File: config.mk
export PLATFORM = asap7
export DESIGN_NAME = mem_port_arbiter
export DESIGN_NICKNAME = d
export VERILOG_FILES = /design/src/rtl/tinyalu_pkg.sv /design/src/rtl/mem_port_arbiter_rr_arb2.sv /design/src/rtl/mem_port_arbiter.sv
export SDC_FILE = /design/constraint.sdc
export NUM_CORES = 1
export LEC_CHECK = 0
export BUFFER_PORTS_ARGS = -buffer_cell BUFx2_ASAP7_75t_R
export CAP_MARGIN = 20
export CORE_ASPECT_RATIO = 0.7
export CORE_MARGIN = 2.5
export CORE_UTILIZATION = 53
export CORNER = WC
export CTS_CLUSTER_SIZE = 20
export DETAILED_ROUTE_END_ITERATION = 8
export PLACE_DENSITY = 0.82
export SYNTH_ARGS = -nofsm -noshare
export SYNTH_HDL_FRONTEND = slang
export SYNTH_SLANG_ARGS = --single-unit
File: constraint.sdc
# times in ps, capacitances in fF
create_clock -name clk -period 710 [get_ports clk]
set_input_delay 71 -clock clk [delete_from_list [all_inputs] [get_ports clk]]
set_output_delay 71 -clock clk [all_outputs]
set_load 0.5 [all_outputs]
File: src/rtl/tinyalu_pkg.sv
//------------------------------------------------------------------------------
// Module   : tinyalu_pkg
// Purpose  : Shared types and widths for the memory-port arbiter.
// Revision : 1.0 - initial release
//------------------------------------------------------------------------------
`default_nettype none

package tinyalu_pkg;

    localparam int MEM_ADDR_W = 14;
    localparam int MEM_DATA_W = 16;

    typedef enum logic [1:0] {
        IDLE = 2'd0,
        BUSY = 2'd1,
        DONE = 2'd2
    } mem_arb_state_t;

    typedef enum logic {
        PORT_IF = 1'b0,
        PORT_D  = 1'b1
    } arb_port_t;

endpackage

`default_nettype wire

File: src/rtl/mem_port_arbiter_rr_arb2.sv
//------------------------------------------------------------------------------
// Module   : rr_arb2
// Purpose  : Combinational two-way round-robin; bit 0 = fetch, bit 1 = data.
// Revision : 1.0 - initial release
//------------------------------------------------------------------------------
`default_nettype none

module rr_arb2
    import tinyalu_pkg::*;
(
    input  logic [1:0] req,
    input  arb_port_t  last,
    output logic [1:0] grant
);

    // On a tie the port that did not win last time gets the grant.
    always_comb begin
        grant = 2'b00;
        case (req)
            2'b01:   grant = 2'b01;
            2'b10:   grant = 2'b10;
            2'b11:   grant = (last == PORT_D) ? 2'b01 : 2'b10;
            default: grant = 2'b00;
        endcase
    end

endmodule

`default_nettype wire

File: src/rtl/mem_port_arbiter.sv
//------------------------------------------------------------------------------
// Module   : mem_port_arbiter
// Purpose  : Shares one memory interface between fetch and data requesters.
// Revision : 1.0 - initial release
//------------------------------------------------------------------------------
`default_nettype none

module mem_port_arbiter
    import tinyalu_pkg::*;
#(
    parameter int ADDR_W  = MEM_ADDR_W,
    parameter int DATA_W  = MEM_DATA_W,
    parameter int TIMEOUT = 255
) (
    input  logic              clk,
    input  logic              reset,
    input  logic              if_req,
    input  logic [ADDR_W-1:0] if_addr,
    output logic [DATA_W-1:0] if_rdata,
    output logic              if_done,
    output logic              if_err,
    input  logic              d_req,
    input  logic              d_we,
    input  logic [ADDR_W-1:0] d_addr,
    input  logic [DATA_W-1:0] d_wdata,
    output logic [DATA_W-1:0] d_rdata,
    output logic              d_done,
    output logic              d_err,
    output logic              cs,
    output logic              read_req,
    output logic              write_req,
    output logic [ADDR_W-1:0] addrout,
    output logic [DATA_W-1:0] datatomem,
    input  logic [DATA_W-1:0] datafrommem,
    input  logic              mem_resp
);

    localparam int CNT_W = $clog2(TIMEOUT + 1);

    mem_arb_state_t    state_q, state_d;
    arb_port_t         last_q, last_d, port_q, port_d;
    logic [CNT_W-1:0]  cnt_q, cnt_d;
    logic              cs_q, cs_d, rd_q, rd_d, wr_q, wr_d;
    logic [ADDR_W-1:0] addr_q, addr_d;
    logic [DATA_W-1:0] wdat_q, wdat_d;
    logic [DATA_W-1:0] if_rdata_q, if_rdata_d, d_rdata_q, d_rdata_d;
    logic              if_done_q, if_done_d, d_done_q, d_done_d;
    logic              if_err_q, if_err_d, d_err_q, d_err_d;

    logic [1:0]        w_grant;
    logic              w_timeout;
    logic [DATA_W-1:0] w_resp_data;

    rr_arb2 u_rr_arb2 (
        .req   ({d_req, if_req}),
        .last  (last_q),
        .grant (w_grant)
    );

    assign w_timeout   = (cnt_q == CNT_W'(TIMEOUT));
    assign w_resp_data = mem_resp ? datafrommem : '0;

    always_ff @(posedge clk or posedge reset) begin
        if (reset) begin
            state_q    <= IDLE;
            last_q     <= PORT_D;
            port_q     <= PORT_IF;
            cnt_q      <= '0;
            cs_q       <= 1'b0;
            rd_q       <= 1'b0;
            wr_q       <= 1'b0;
            addr_q     <= '0;
            wdat_q     <= '0;
            if_rdata_q <= '0;
            d_rdata_q  <= '0;
            if_done_q  <= 1'b0;
            d_done_q   <= 1'b0;
            if_err_q   <= 1'b0;
            d_err_q    <= 1'b0;
        end else begin
            state_q    <= state_d;
            last_q     <= last_d;
            port_q     <= port_d;
            cnt_q      <= cnt_d;
            cs_q       <= cs_d;
            rd_q       <= rd_d;
            wr_q       <= wr_d;
            addr_q     <= addr_d;
            wdat_q     <= wdat_d;
            if_rdata_q <= if_rdata_d;
            d_rdata_q  <= d_rdata_d;
            if_done_q  <= if_done_d;
            d_done_q   <= d_done_d;
            if_err_q   <= if_err_d;
            d_err_q    <= d_err_d;
        end
    end

    always_comb begin
        state_d = state_q;
        case (state_q)
            IDLE:    if (|w_grant) state_d = BUSY;
            BUSY:    if (mem_resp || w_timeout) state_d = DONE;
            DONE:    state_d = IDLE;
            default: state_d = IDLE;
        endcase
    end

    always_comb begin
        last_d     = last_q;
        port_d     = port_q;
        cnt_d      = cnt_q;
        cs_d       = cs_q;
        rd_d       = rd_q;
        wr_d       = wr_q;
        addr_d     = addr_q;
        wdat_d     = wdat_q;
        if_rdata_d = if_rdata_q;
        d_rdata_d  = d_rdata_q;
        if_err_d   = if_err_q;
        d_err_d    = d_err_q;
        if_done_d  = 1'b0;
        d_done_d   = 1'b0;
        case (state_q)
            IDLE: begin
                if (|w_grant) begin
                    port_d = w_grant[1] ? PORT_D : PORT_IF;
                    last_d = port_d;
                    cs_d   = 1'b1;
                    wr_d   = w_grant[1] & d_we;
                    rd_d   = ~(w_grant[1] & d_we);
                    addr_d = w_grant[1] ? d_addr : if_addr;
                    wdat_d = (w_grant[1] && d_we) ? d_wdata : '0;
                    // Count includes the first BUSY cycle so the abort lands at TIMEOUT.
                    cnt_d  = CNT_W'(1);
                end
            end
            BUSY: begin
                if (mem_resp || w_timeout) begin
                    cs_d = 1'b0;
                    rd_d = 1'b0;
                    wr_d = 1'b0;
                    if (port_q == PORT_IF) begin
                        if_done_d  = 1'b1;
                        if_err_d   = ~mem_resp;
                        if_rdata_d = w_resp_data;
                    end else begin
                        d_done_d = 1'b1;
                        d_err_d  = ~mem_resp;
                        if (!wr_q) d_rdata_d = w_resp_data;
                    end
                end else begin
                    cnt_d = cnt_q + CNT_W'(1);
                end
            end
            DONE:    cnt_d = '0;
            default: cnt_d = '0;
        endcase
    end

    assign cs        = cs_q;
    assign read_req  = rd_q;
    assign write_req = wr_q;
    assign addrout   = addr_q;
    assign datatomem = wdat_q;
    assign if_rdata  = if_rdata_q;
    assign if_done   = if_done_q;
    assign if_err    = if_err_q;
    assign d_rdata   = d_rdata_q;
    assign d_done    = d_done_q;
    assign d_err     = d_err_q;

endmodule

`default_nettype wire

Word-level counts from Yosys, hierarchy flattened
Cells that the tools add are included.
{ "classes": {"add_sub_neg": 1, "n_eq_ne": 8, "n_mux": 25, "n_bitwise": 5, "reduce_logical": 12} }
{ "op_table": {"columns": ["cell", "n"], "rows": [
  ["16-bit two-way mux", 2],
  ["8-bit two-way mux", 2],
  ["8-bit one-hot mux with 2 select lines", 1],
  ["14-bit two-way mux", 1],
  ["1-bit two-way mux", 11],
  ["3-bit AND reduction", 3],
  ["8-bit by 1-bit adder with 8-bit output, second input constant", 1],
  ["8-bit equality test, second input constant", 1],
  ["2-bit two-way mux", 3],
  ["2-bit inequality test, second input constant", 3],
  ["1-bit one-hot mux with 2 select lines", 3],
  ["2-bit one-hot mux with 3 select lines", 1],
  ["2-bit AND reduction", 3],
  ["2-bit by 1-bit equality test with 1-bit output, second input constant", 2],
  ["2-bit equality test, second input constant", 2],
  ["1-bit NOT", 4],
  ["2-bit one-hot mux with 2 select lines", 1],
  ["4-bit AND reduction", 1],
  ["2-bit logical NOT", 1],
  ["2-bit nonzero test", 1],
  ["2-bit OR reduction", 1],
  ["1-bit AND", 1],
  ["1-bit logical AND", 1],
  ["1-bit logical OR", 1]
]} }
{ "totals": {"ff_bits": 81, "input_bits": 66} }

Depth between registers and ports, before layout
Gate-level depths: netlist (run 1).
{ "depth": {"ltp_word": 6, "depth_mapped": 7, "ltp_nobuf": 5} }

Hierarchy
From an unflattened synthesis (run 1), not the netlist that was laid out.
{ "unflattened": {"hier_cells": 375, "area_unflattened_um2": 55.433} }
{ "modules_own_cells": {"columns": ["module", "n_inst", "cells_each", "area_per_inst_um2", "seq_area_each_um2"], "rows": [
  ["mem_port_arbiter", 1, 372, 55.156, 30.705],
  ["rr_arb2", 1, 3, 0.277, 0.000]
]} }

Worst setup path after synthesis (run 1)
OpenSTA, ideal clock, no wires.
{ "synth_path": {"path_type": "register -> register", "from": "register cnt_q[0]", "to": "register d_rdata_q[8] (netlist: d_rdata[8])", "setup_time_ps": 10.9, "t_arrival_ps": 445.4, "required_time_ps": 699.1, "slack_ps": 253.7, "stages_incl_launch_ff": 8, "period_less_slack_ps": 456.3, "path_cell_list": "DFFASRHQNx1 -> BUFx6f -> OR4x2 -> OA21x2 -> OR4x2 -> BUFx6f -> AO32x1 -> BUFx3"} }
{ "synth_via": {"elab_chain_len": 3} }
{ "synth_lines": {"columns": ["item", "line_no", "source"], "rows": [
  ["start, declared", "mem_port_arbiter.sv:42", "logic [CNT_W-1:0] cnt_q, cnt_d;"],
  ["start signal, assigned", "mem_port_arbiter.sv:84", "cnt_q <= cnt_d;"],
  ["8-bit equality test", "mem_port_arbiter.sv:60", "assign w_timeout = (cnt_q == CNT_W'(TIMEOUT));"],
  ["1-bit logical OR", "mem_port_arbiter.sv:139", "if (mem_resp || w_timeout) begin"],
  ["4-bit AND reduction (no source line)", null, null],
  ["end signal, assigned", "mem_port_arbiter.sv:91", "d_rdata_q <= d_rdata_d;"],
  ["end, declared", "mem_port_arbiter.sv:46", "logic [DATA_W-1:0] if_rdata_q, if_rdata_d, d_rdata_q, d_rdata_d;"]
]} }
No other way between the ends.
A chain may end at the register's enable or synchronous reset.

Worst setup path after layout (run 1)
{ "layout_path": {"from": "register cnt_q[0]", "to": "register if_rdata_q[5] (netlist: if_rdata[5])"} }
{ "layout_via": {"elab_chain_len": 3} }
{ "layout_lines": {"columns": ["item", "line_no", "source"], "rows": [
  ["8-bit equality test", "mem_port_arbiter.sv:60", null],
  ["1-bit logical OR", "mem_port_arbiter.sv:139", null],
  ["3-bit AND reduction (no source line)", null, null],
  ["end signal, assigned", "mem_port_arbiter.sv:90", "if_rdata_q <= if_rdata_d;"],
  ["end, declared", "mem_port_arbiter.sv:46", null]
]} }
No other way between the ends.

==> metrics list, run 1 <==
* Result of the run: finished, final reports clean
- The number of max-slew violations in the final report was 0.
- The die covers 234 sq um.
- Die extent in y: 13.6 um
- STA classifies the critical path startpoint as a register.
- In the routed design, unresolved DRC markers number 0.
* Maximum buffer depth of the clock tree: 2
- Reported leakage power: 622 nW
* Fmax: 2160 MHz
* 1st-pass router iterations: 4
- Clock Power Share: 0.157
- The worst hold path was traced through 2 stages.
* CTS sink count: 81
- Unrepaired setup endpoints after global routing: no
- Pin count of the biggest net entering global routing: 46
- Across every metal layer, demand over resource in global routing totals 0.0691.
- Fill cell instance count of the final layout: 520
- Post-synth cell types: 27
- For the pin with the worst max-slew slack, the measured transition is 218 ps.
- Gpl congestion: 0.575
* Maximum vdd ir drop: 1770 uV
- In this run the count of I/O pins placed on the die edge is 135.
- The later pin in the worst-skew pair is clocked with a latency of 92 ps.
- Arrival time reported for the critical path endpoint: 546 ps
* Share of final-layout standard cells stronger than drive strength 1: 0.381
- For the worst flop-to-flop path, the logic depth is 4.
- In this run, post-CTS repair resized a total of 0 instances.
- The critical path is of the reg -> reg type.
* Die X: 17.3 um
- Clock root cell: BUFx4_ASAP7_75t_R
* Detailed Place HPWL: 1080 um
- The internal power of the cells totals 0.000289 W.
* Switching Fraction: 0.335
- In the routed layout, each cell is associated on average with a via count of 6.62.
- Number of hold buffers added after cts: 4
* Max-Cap Viols: 0
- For the final database, setup skew stands at 6.42 ps.
- Relative to the synthesized area, the layout overhead comes to 28.1%.
- Row Count: 31
- Number of H-tree branching levels: 3
- During placement, the flow inserted port buffers numbering 134.
- Most used DFF post-synth: DFFASRHQNx1_ASAP7_75t_R
* Number of vias after detailed routing: 4304
* Headroom to the max-slew limit: 0.317
- Post-CTS timing repair inserted 0 buffers for setup.
- Summing all multi-input logic gate instances after layout gives 18.3 sq um.
- Once layout is complete, the cells apart from fillers number 650.
* Clock-pin slew of the registers on the worst-case setup and hold paths: 36 ps
- Internal reg-to-reg setup slack: 246 ps
* Switching power summed over all nets: 0.000146 W
* Share of synthesized area occupied by flip-flops and latches: 0.551
* Number of antenna-violating nets in the routed design: 0
- Including well taps, the total number of placed cells is 613.
- Hold wc startpoint: d_wdata[15]
- For this configuration, the core starts out at a cell density of 0.546.
* Sequential fraction of design power: 0.432
- The cell area that synthesis handed to floorplanning was 55.7 sq um.
* Destination of the worst hold path: datatomem[15]
* Summed negative setup slack over all endpoints: 0 ps
- Synth Register Bits: 81
* Data required time at the worst endpoint: 793 ps
- Post-layout utilization of the core: 0.699
- Summed over all layers, the global routing overflow is 0.
* Tcrit/Tclk final: 0.653
* Register cell area after layout: 30.7 sq um
- Post-Route Hold Slack: 5.67 ps
* Final hold viol count: 0
- At the end of the flow, the number of nets in the layout was 649.
* Share of synthesized flip-flops with an asynchronous set or reset: 1.00
- Nature of the critical path endpoint: register
- In this run the critical register-to-register path is launched from cnt_q[0].
- Endpoint of the worst register-to-register path: if_rdata[5]
- Min-Delay Path Class: in -> reg
* Standard cell core area: 102 sq um
- For this run, the number of Yosys warnings is 1.
- Minimum period implied by the final worst setup slack: 464 ps
- The first global-routing pass estimated 2050 um of wire.
- The final layout contains routed wiring with a total length of 1380 um.
- Max FO, Critical Path: 18
- Portion of total power attributed to combinational logic: 0.411
- Power per cell area: 6100 nW/um^2
- Mapped Avg Cell Area: 0.150 sq um
- CTS tree: done
* Antenna diode count: 0
- The first routing iteration left 121 violations.
* Vias in the first global route: 3950
- Wire length per cell after detailed routing: 2.12 um
- Final setup viols: 0
* Number of buffers added by the clock tree synthesis step: 9
* Synth Instances: 372
## routing by layer
metal  up-vias  track usage  wire length (um)
M7           -            0                 0
M3         379        0.131               617
M1        1584            -                 -
M5           0       0.0436               143
M4         103       0.0318               194
M6           0            0                 0
M2        2238        0.134               421
## critical path, cell delays in order, from the launching register on
cell                     delay [ps]
DFFASRHQNx1_ASAP7_75t_R         132
OR4x2_ASAP7_75t_R                92
OA21x2_ASAP7_75t_R               57
OR3x1_ASAP7_75t_R               106
AO22x1_ASAP7_75t_R               64
## per-stage QoR
stage / total power [W] / worst slack, ps / area, sq um
2_1_floorplan: 0.000322 / 144 / 59.2
3_3_place_gp: 0.000366 / 262 / 68.0
3_5_place_dp: 0.000370 / 256 / 68.0
4_1_cts: 0.000438 / 249 / 70.2
5_1_grt: 0.000456 / 237 / 71.4
6_report: 0.000436 / 246 / 71.4
## final cells by class
class	count	share of cell area
clock buffer	13	0.0225
clock inverter	3	0.00327
inverter	85	0.0525
multi-input combinational	168	0.256
sequential	81	0.430
tap	62	0.0253
tie	81	0.0496
timing repair buffer	157	0.161
## worst max-delay path by stage
stage | from | endpoint | slack (ps)
4_1_cts | cnt_q[0] | if_rdata[4] | 249
3_3_place_gp | cnt_q[0] | d_rdata[4] | 262
2_1_floorplan | reset | last_q | 144
5_1_grt | cnt_q[0] | if_rdata[4] | 237
6_report | cnt_q[0] | if_rdata[5] | 246
3_5_place_dp | cnt_q[0] | if_rdata[4] | 256
## flip-flops by register name, indices dropped and copies added, names as in the netlist
register and count:
d_err 1, read_req 1, datatomem 16, if_err 1, cs 1, state_q 2
d_done 1, cnt_q 8, port_q 1, addrout 14, d_rdata 16, if_rdata 16
last_q 1, write_req 1, if_done 1
## power by group through the flow
stage,clock (W),sequential [W],combinational [W]
after global routing,0.0000728,0.000191,0.000192
after CTS,0.0000694,0.000188,0.000181
after detailed placement,0,0.000191,0.000180
after floorplan,0,0.000182,0.000140
after global placement,0,0.000190,0.000176
final,0.0000686,0.000188,0.000179
## layout by cell type (no fill, tap or decap), types with 4 or more instances in the layout
| cell type | instances |
|---|---|
| OA211x2_ASAP7_75t_R | 16 |
| OAI21x1_ASAP7_75t_R | 7 |
| AO21x1_ASAP7_75t_R | 21 |
| BUFx4_ASAP7_75t_R | 9 |
| AND3x1_ASAP7_75t_R | 6 |
| INVx1_ASAP7_75t_R | 84 |
| AND2x2_ASAP7_75t_R | 5 |
| DFFASRHQNx1_ASAP7_75t_R | 81 |
| OA21x2_ASAP7_75t_R | 20 |
| AOI21x1_ASAP7_75t_R | 5 |
| OR3x1_ASAP7_75t_R | 4 |
| NAND2x1_ASAP7_75t_R | 17 |
| BUFx2_ASAP7_75t_R | 156 |
| AO32x1_ASAP7_75t_R | 17 |
| TIEHIx1_ASAP7_75t_R | 81 |
| AO22x1_ASAP7_75t_R | 32 |
| OR4x2_ASAP7_75t_R | 4 |
## logic make-up after synthesis
logic type,Yosys count,share of synthesized area
xor gates and xnor gates,1,0.00288
buffers and inverters,122,0.120
and+or+nand+nor,48,0.0834
AOI/OAI and AO/OA,119,0.242
DFF,81,0.551
other,1,0.000785
## Yosys cell counts, types with 2 or more instances
library cell	number	area share
DFFASRHQNx1_ASAP7_75t_R	81	0.55
BUFx2_ASAP7_75t_R	25	0.033
AND3x1_ASAP7_75t_R	6	0.0094
NAND2x1_ASAP7_75t_R	17	0.027
AOI21x1_ASAP7_75t_R	5	0.010
AND2x2_ASAP7_75t_R	5	0.0078
INVx1_ASAP7_75t_R	85	0.067
AND4x1_ASAP7_75t_R	2	0.0037
NOR2x1_ASAP7_75t_R	2	0.0031
AO22x1_ASAP7_75t_R	32	0.075
AND5x1_ASAP7_75t_R	3	0.0063
OA21x2_ASAP7_75t_R	20	0.037
OAI21x1_ASAP7_75t_R	7	0.015
AO21x1_ASAP7_75t_R	21	0.033
OR5x2_ASAP7_75t_R	2	0.0047
OA211x2_ASAP7_75t_R	16	0.033
BUFx6f_ASAP7_75t_R	2	0.0052
AO32x1_ASAP7_75t_R	17	0.036
BUFx3_ASAP7_75t_R	10	0.016
OR3x1_ASAP7_75t_R	4	0.0063
OR4x2_ASAP7_75t_R	4	0.0084
(Power assumes the default switching activity.)
==> run 2, diff against run 1 <==
--- a/config.mk
+++ b/config.mk
@@ -9,11 +9,11 @@
 export CAP_MARGIN = 20
 export CORE_ASPECT_RATIO = 0.7
 export CORE_MARGIN = 2.5
-export CORE_UTILIZATION = 53
+export CORE_UTILIZATION = 47
 export CORNER = WC
 export CTS_CLUSTER_SIZE = 20
 export DETAILED_ROUTE_END_ITERATION = 8
-export PLACE_DENSITY = 0.82
+export PLACE_DENSITY = 0.77
 export SYNTH_ARGS = -nofsm -noshare
 export SYNTH_HDL_FRONTEND = slang
 export SYNTH_SLANG_ARGS = --single-unit
==> constraint.sdc (replaced) <==
# times in ps, capacitances in fF
create_clock -name clk -period 418 [get_ports clk]
set_input_delay 41.8 -clock clk [delete_from_list [all_inputs] [get_ports clk]]
set_output_delay 41.8 -clock clk [all_outputs]
set_load 0.5 [all_outputs]
==> metrics list, run 2 (same netlist as run 1, synthesis figures left out) <==
- The run finished with clean final reports.
- The number of nets with antenna violations after routing was 0 (unchanged).
* DP Cell Count: 634 (+3.4%)
- The min-delay analysis places its worst path in the category in -> reg.
* Most common library cell in the layout ignoring fill and taps: BUFx2_ASAP7_75t_R
- Transition time at the pin with the least slew margin: 193 ps (-25.2 ps)
- CTS placed an instance of BUFx4_ASAP7_75t_R at the clock tree root.
* Tcrit/Tclk final: 0.953 (+0.300)
- The final worst slack was 19.7 ps (-227 ps).
* Die footprint: 254 sq um (+8.5%)
- The worst setup path is captured at a register.
- Cell occurring most often along the worst timing path: OR4x2_ASAP7_75t_R
* Power per cell area: 9840 nW/um^2 (+61%)
- Maximum buffer depth of the clock tree: 2 (unchanged)
- Fmax: 2510 MHz (+16%)
* Number of buffers added by the clock tree synthesis step: 9 (unchanged)
- STA classifies the critical path startpoint as a register.
- Grouping stages by cell kind, the critical path spends the most delay in simple AND/OR/NAND/NOR gates.
- TritonCTS built the clock tree.
* Initial Util: 0.483 (-0.0630)
- Post-detailed-routing wire length: 1530 um (+11%)
* DRC violations left: 0 (unchanged)
- Clock-pin slew of the registers on the worst-case setup and hold paths: 41 ps (+5 ps)
* Final-report max-slew violation count: 0 (unchanged)
- Post-Place Setup Slack: 2.29 ps (-254 ps)
- Worst setup path class: reg -> reg
- Die X: 18.0 um (+4.4%)
- Unrepaired setup endpoints after global routing: no
- Minimum period implied by the final worst setup slack: 398 ps (-65.3 ps)
* Maximum vdd ir drop: 3130 uV (+76%)
- The count of endpoints failing hold in the final timing report came to 0 (unchanged).
- The number of max-cap violations was 0 (unchanged).
* CTS sink count: 81 (unchanged)
* Max FO, Critical Path: 9 (-9)
- The y dimension of the die was 14.1 um (+3.9%).
- Cell depth of the worst hold path: 3 (+1)
* Number of nets at the end of the flow: 719 (+11%)
- The total negative setup slack is 0 ps (unchanged).
- Detailed Place HPWL: 1130 um (+4.3%)
- The weighted congestion reported at the end of routability-driven placement came to 0.551 (-4.3%).
* Headroom to the max-slew limit: 0.396 (+0.0788)
* Post-layout utilization of the core: 0.663 (-0.0362)
- WP depth: 4 (unchanged)
* Reported leakage power: 692 nW (+11%)
* 1st-pass router iterations: 4 (unchanged)
* Antenna diode count: 0 (unchanged)
- Arrival time reported for the critical path endpoint: 486 ps (-61 ps)
- Row Count: 33 (+6.5%)
- Number of H-tree branching levels: 3 (unchanged)
- The fraction of layout instances using a drive strength above 1 was 0.447 (+0.0659).
- Standard cell core area: 115 sq um (+13%)
- Pin count of the biggest net entering global routing: 43 (-6.5%)
- The final setup violation count came to 0 (unchanged).
* Logic depth of the worst register-to-register path: 4 (unchanged)
* Via density: 6.39 (-3.4%)
- Detailed Route Iter0 Violations: 92 (-24%)
* Port Buf Inserts: 134 (unchanged)
- Number of vias after detailed routing: 4629 (+7.6%)
- Slowest stage cell on the critical path: DFFASRHQNx1_ASAP7_75t_R
- Compared with the post-synthesis result, the final layout area differs by 37.3%.
- The I/O pin count was 135 (unchanged).
* Critical path cell sequence: OR4x2, OA21x2, OR4x2, AO32x1
* Setup Skew: 6.06 ps (-0.361 ps)
* Total track usage: 0.0699 (+0.000831)
- The data required time of the worst path came to 505 ps (-287 ps).
* First-pass GRT wire length: 2260 um (+10%)
- The top cell types in the final layout, fill and taps aside, are BUFx2_ASAP7_75t_R (220), INVx1_ASAP7_75t_R (84), DFFASRHQNx1_ASAP7_75t_R (81), TIEHIx1_ASAP7_75t_R (81), AO22x1_ASAP7_75t_R (32).
- Biggest cell delay along the critical path: 108 ps (-24 ps)
- The total power after layout came to 0.000753 W (+73%).
- Vias in the first global route: 4391 (+11%)
- Insertion delay of the later-clocked pin in the worst-skew pair: 93 ps (+2 ps)
- Worst path bufs/invs: 0 (unchanged)
* Global route overflow: 0 (unchanged)
- The mean routed wirelength per cell is 2.11 um (-0.18%).
- Number of non-filler instances in the completed layout: 724 (+11%)
-- run 2: cell type report --
cell class              instances  area, sq um
repair buffers                226         16.6
flip-flops and latches         81         30.7
well taps                      66         1.92
tie cells                      81         3.54
clock inverters                 7        0.671
multi-input cells             169         18.4
inverters                      85         3.75
clock buffers                   9        0.919
fillers                       606         38.9
-- run 2: per-stage QoR --
step	hold WS (ps)	cell area, sq um
after CTS	0.000930	75.7
after floorplan	51.2	59.4
final	5.25	76.5
after global placement	76.4	69.5
after global routing	0.112	76.5
after detailed placement	76.7	69.5
-- run 2: power by group --
part / switching, W / internal (W) / total [W] / leakage [nW]
Clock: 0.0000686 / 0.0000384 / 0.000107 / 26.2
Sequential: 0.0000364 / 0.000272 / 0.000308 / 181
Combinational: 0.000164 / 0.000173 / 0.000338 / 485
Total: 0.000269 / 0.000483 / 0.000753 / 692
-- run 2: path summary, 6_finish.rpt --
path | startpoint | endpoint | slack (ps)
hold reg to reg | cs | cs | 85
setup reg to reg | cnt_q[4] | d_rdata[15] | 20
hold / removal | if_addr[5] | addrout[5] | 5
setup / recovery | cnt_q[4] | d_rdata[15] | 20
max in group asynchronous | reset | d_rdata[9] | 257
min in group asynchronous | reset | datatomem[5] | 15
-- run 2: what timing repair did --
action,in CTS,in global routing
pin swaps,0,1
hold buffers,63,9
gates cloned,0,1
setup buffers,0,1
endpoints found under the setup margin,13,16
resized for setup,1,0
endpoints found under the hold margin,88,10
-- run 2: worst min-delay path, cell delays in order --
cell and delay [ps]:
BUFx2_ASAP7_75t_R 23, AO21x1_ASAP7_75t_R 29, OA21x2_ASAP7_75t_R 35
-- run 2: per-layer routing --
metal	GRT usage	wire length (um)	vias up
M1	-	-	1727
M2	0.136	507	2451
M3	0.129	672	385
M4	0.0611	282	66
M5	0.0194	69	0
M6	0	0	0
M7	0	0	-
==> run 3, diff against run 2 <==
--- a/config.mk
+++ b/config.mk
@@ -14,6 +14,7 @@
 export CTS_CLUSTER_SIZE = 20
 export DETAILED_ROUTE_END_ITERATION = 8
 export PLACE_DENSITY = 0.77
+export SLEW_MARGIN = 10
 export SYNTH_ARGS = -nofsm -noshare
 export SYNTH_HDL_FRONTEND = slang
 export SYNTH_SLANG_ARGS = --single-unit
==> constraint.sdc (replaced) <==
# times in ps, capacitances in fF
create_clock -name clk -period 360 [get_ports clk]
set_input_delay 36 -clock clk [delete_from_list [all_inputs] [get_ports clk]]
set_output_delay 36 -clock clk [all_outputs]
set_load 0.5 [all_outputs]
==> metrics list, run 3 (same netlist as run 1, synthesis figures left out) <==
- The run finished, with violations left.
- Violated checks: negative setup slack
* Most common library cell in the layout ignoring fill and taps: BUFx2_ASAP7_75t_R
- The largest individual stage delay along the critical path comes from the cell DFFASRHQNx1_ASAP7_75t_R.
- The worst setup slack before clock tree synthesis came to -21.5 ps (-23.8 ps).
- Via density: 6.36 (-0.54%)
* Port Buf Inserts: 134 (unchanged)
- The fraction of the core area covered by cells at the end of the flow came to 0.687 (+0.0239).
- The maximum net fanout on the critical path is 5 (-4).
- The total number of H-tree levels was 3 (unchanged).
* Biggest cell delay along the critical path: 100 ps (-8 ps)
* Wire length per cell after detailed routing: 2.07 um (-2.0%)
- The transition time at the pin with the least slew margin was 158 ps (-34.9 ps).
* Antenna diode count: 0 (unchanged)
- The combined area of the multi-input logic cells is 18.5 sq um (+0.40%).
- The final worst slack is -18.3 ps (-38.0 ps).
* CTS tree: done
- The area of all placed cells without fillers was 79.3 sq um (+3.6%).
- Die X: 18.0 um (unchanged)
* Unrepaired setup endpoints after global routing: yes
- Arrival time reported for the critical path endpoint: 443 ps (-42 ps)
* Final hold viol count: 0 (unchanged)
- The worst setup path is of the reg -> reg kind.
- Maximum vdd ir drop: 4010 uV (+28%)
- Logic depth of the worst register-to-register path: 5 (+1)
* Number of buffers added by the clock tree synthesis step: 9 (unchanged)
- The y dimension of the die is 14.1 um (unchanged).
* Number of antenna-violating nets in the routed design: 0 (unchanged)
- Standard cell core area: 115 sq um (unchanged)
- Share of final-layout standard cells stronger than drive strength 1: 0.480 (+0.0328)
* Total power of the final layout: 0.000894 W (+19%)
- The global routing usage summed across all routing layers was 0.0735 (+0.00362).
- Synthesis-to-finish area growth: 42.2%
- Detailed Place HPWL: 1140 um (+1.2%)
* Number of vias after detailed routing: 4782 (+3.3%)
- The worst register-to-register path begins at cnt_q[1].
- Most frequent cells in the layout: BUFx2_ASAP7_75t_R (239), INVx1_ASAP7_75t_R (82), DFFASRHQNx1_ASAP7_75t_R (81), TIEHIx1_ASAP7_75t_R (81), AO22x1_ASAP7_75t_R (26)
* I/O pin cnt: 135 (unchanged)
* Hold wc startpoint: datafrommem[1]
- The worst slew margin relative to its limit was 0.505 (+0.109).
* Row Count: 33 (unchanged)
- Post-detailed-routing wire length: 1560 um (+1.8%)
- Fmax: 2640 MHz (+5.3%)
- 1st-pass router iterations: 4 (unchanged)
* Cell depth of the worst hold path: 3 (unchanged)
- Endpoint of the worst register-to-register path: cnt_q[7]
- Walking the worst path, the cells encountered are BUFx3, OR5x2, INVx1, AND5x1, AO21x1.
* Clock-pin slew of the registers on the worst-case setup and hold paths: 40 ps (about the same)
- The leakage power was 742 nW (+7.3%).
- The detailed-route DRC error count was 0 (unchanged).
* Initial Util: 0.483 (unchanged)
* Power per cell area: 11300 nW/um^2 (+15%)
- The wire length of the first global-routing pass is 2380 um (+5.3%).
- Nature of the critical path endpoint: register
* Placed cell area: 70.7 sq um (+1.7%)
- Destination of the worst hold path: d_rdata[1]
- The maximum clock path buffer count came to 2 (unchanged).
- The sequential cell area in the final layout is 30.7 sq um (unchanged).
* Vias in the first global route: 4495 (+2.4%)
- Final setup viols: 37 (+37)
- The data required time of the worst path is 425 ps (-80 ps).
* Worst setup SP type: register
* Setup Skew: 6.66 ps (+0.594 ps)
- The count of filler cells inserted in the layout is 567 (-6.4%).
- The shortest clock period the worst path allows after layout came to 378 ps (-20.0 ps).
- Internal reg-to-reg setup slack: -18 ps (-38 ps)
- Gpl congestion: 0.543 (-1.3%)
- The maximum number of pins on one net before global-route repair is 34 (-21%).
- The number of max-slew violations in the final report came to 0 (unchanged).
* Die footprint: 254 sq um (unchanged)
- Global route overflow: 0 (unchanged)
- The number of nets in the final layout was 747 (+3.9%).
* Tcrit/Tclk final: 1.05 (+0.0980)
* Max-Cap Viols: 0 (unchanged)
- The clock latency of the later-clocked register in the worst-skew pair came to 94 ps (about the same).
* CTS sink count: 81 (unchanged)
- Clock root cell: BUFx4_ASAP7_75t_R
- The violation count after the first detailed-routing iteration is 131 (+42%).
- Min-Delay Path Class: in -> reg
[run 3: what timing repair did]
item                                    in CTS  in global routing
cloned                                       1                  0
resized for setup                            5                  5
hold endpoints to repair                    94                  6
pin swaps                                    7                  7
endpoints found under the setup margin      37                 40
setup buffers                                2                  0
hold buffers                                82                  6
[run 3: metal layers]
layer	track usage	vias up	wire length (um)
M7	0	-	0
M6	0	0	0
M5	0.0198	0	73
M4	0.0597	72	306
M3	0.137	428	692
M2	0.146	2499	486
M1	-	1783	-
[run 3: power by group]
group          internal (W)  switching [W]
logic              0.000219       0.000196
clock network     0.0000441      0.0000785
registers          0.000315      0.0000407
total              0.000578       0.000315
[run 3: layout make-up]
class | count | share of cell area
Clock buffer | 9 | 0.0116
Clock inverter | 7 | 0.0108
Tie cell | 81 | 0.0447
Tap cell | 66 | 0.0243
Multi-Input combinational cell | 169 | 0.233
Sequential cell | 81 | 0.387
Inverter | 85 | 0.0476
Timing Repair Buffer | 254 | 0.241
[run 3: worst max-delay path by stage]
stage / startpoint / endpoint / slack [ps] / depth (start not counted)
2_1_floorplan: cnt_q[1] / d_rdata[8] / -87 / 6
3_3_place_gp: cnt_q[6] / d_rdata[14] / -13 / 4
3_5_place_dp: cnt_q[5] / d_rdata[13] / -21 / 4
4_1_cts: cnt_q[2] / d_rdata[0] / -17 / 4
5_1_grt: cnt_q[2] / cnt_q[7] / -23 / 5
6_report: cnt_q[1] / cnt_q[7] / -18 / 5
[run 3: metrics by stage]
stage                     cells  setup TNS [ps]  hold WS (ps)
after global placement      645            -210          70.5
after global routing        752            -633         0.287
final                       752            -333          3.11
after floorplan             452           -1994          45.4
after CTS                   746            -384         0.217
after detailed placement    645            -339          71.0
[run 3: worst max-delay path, delay by kind of cell, from the launching register on]
family | cells | cell delay (ps)
and+or+nand+nor | 2 | 155
DFF | 1 | 100
buffers and inverters | 2 | 70
AOI/OAI and AO/OA | 1 | 25
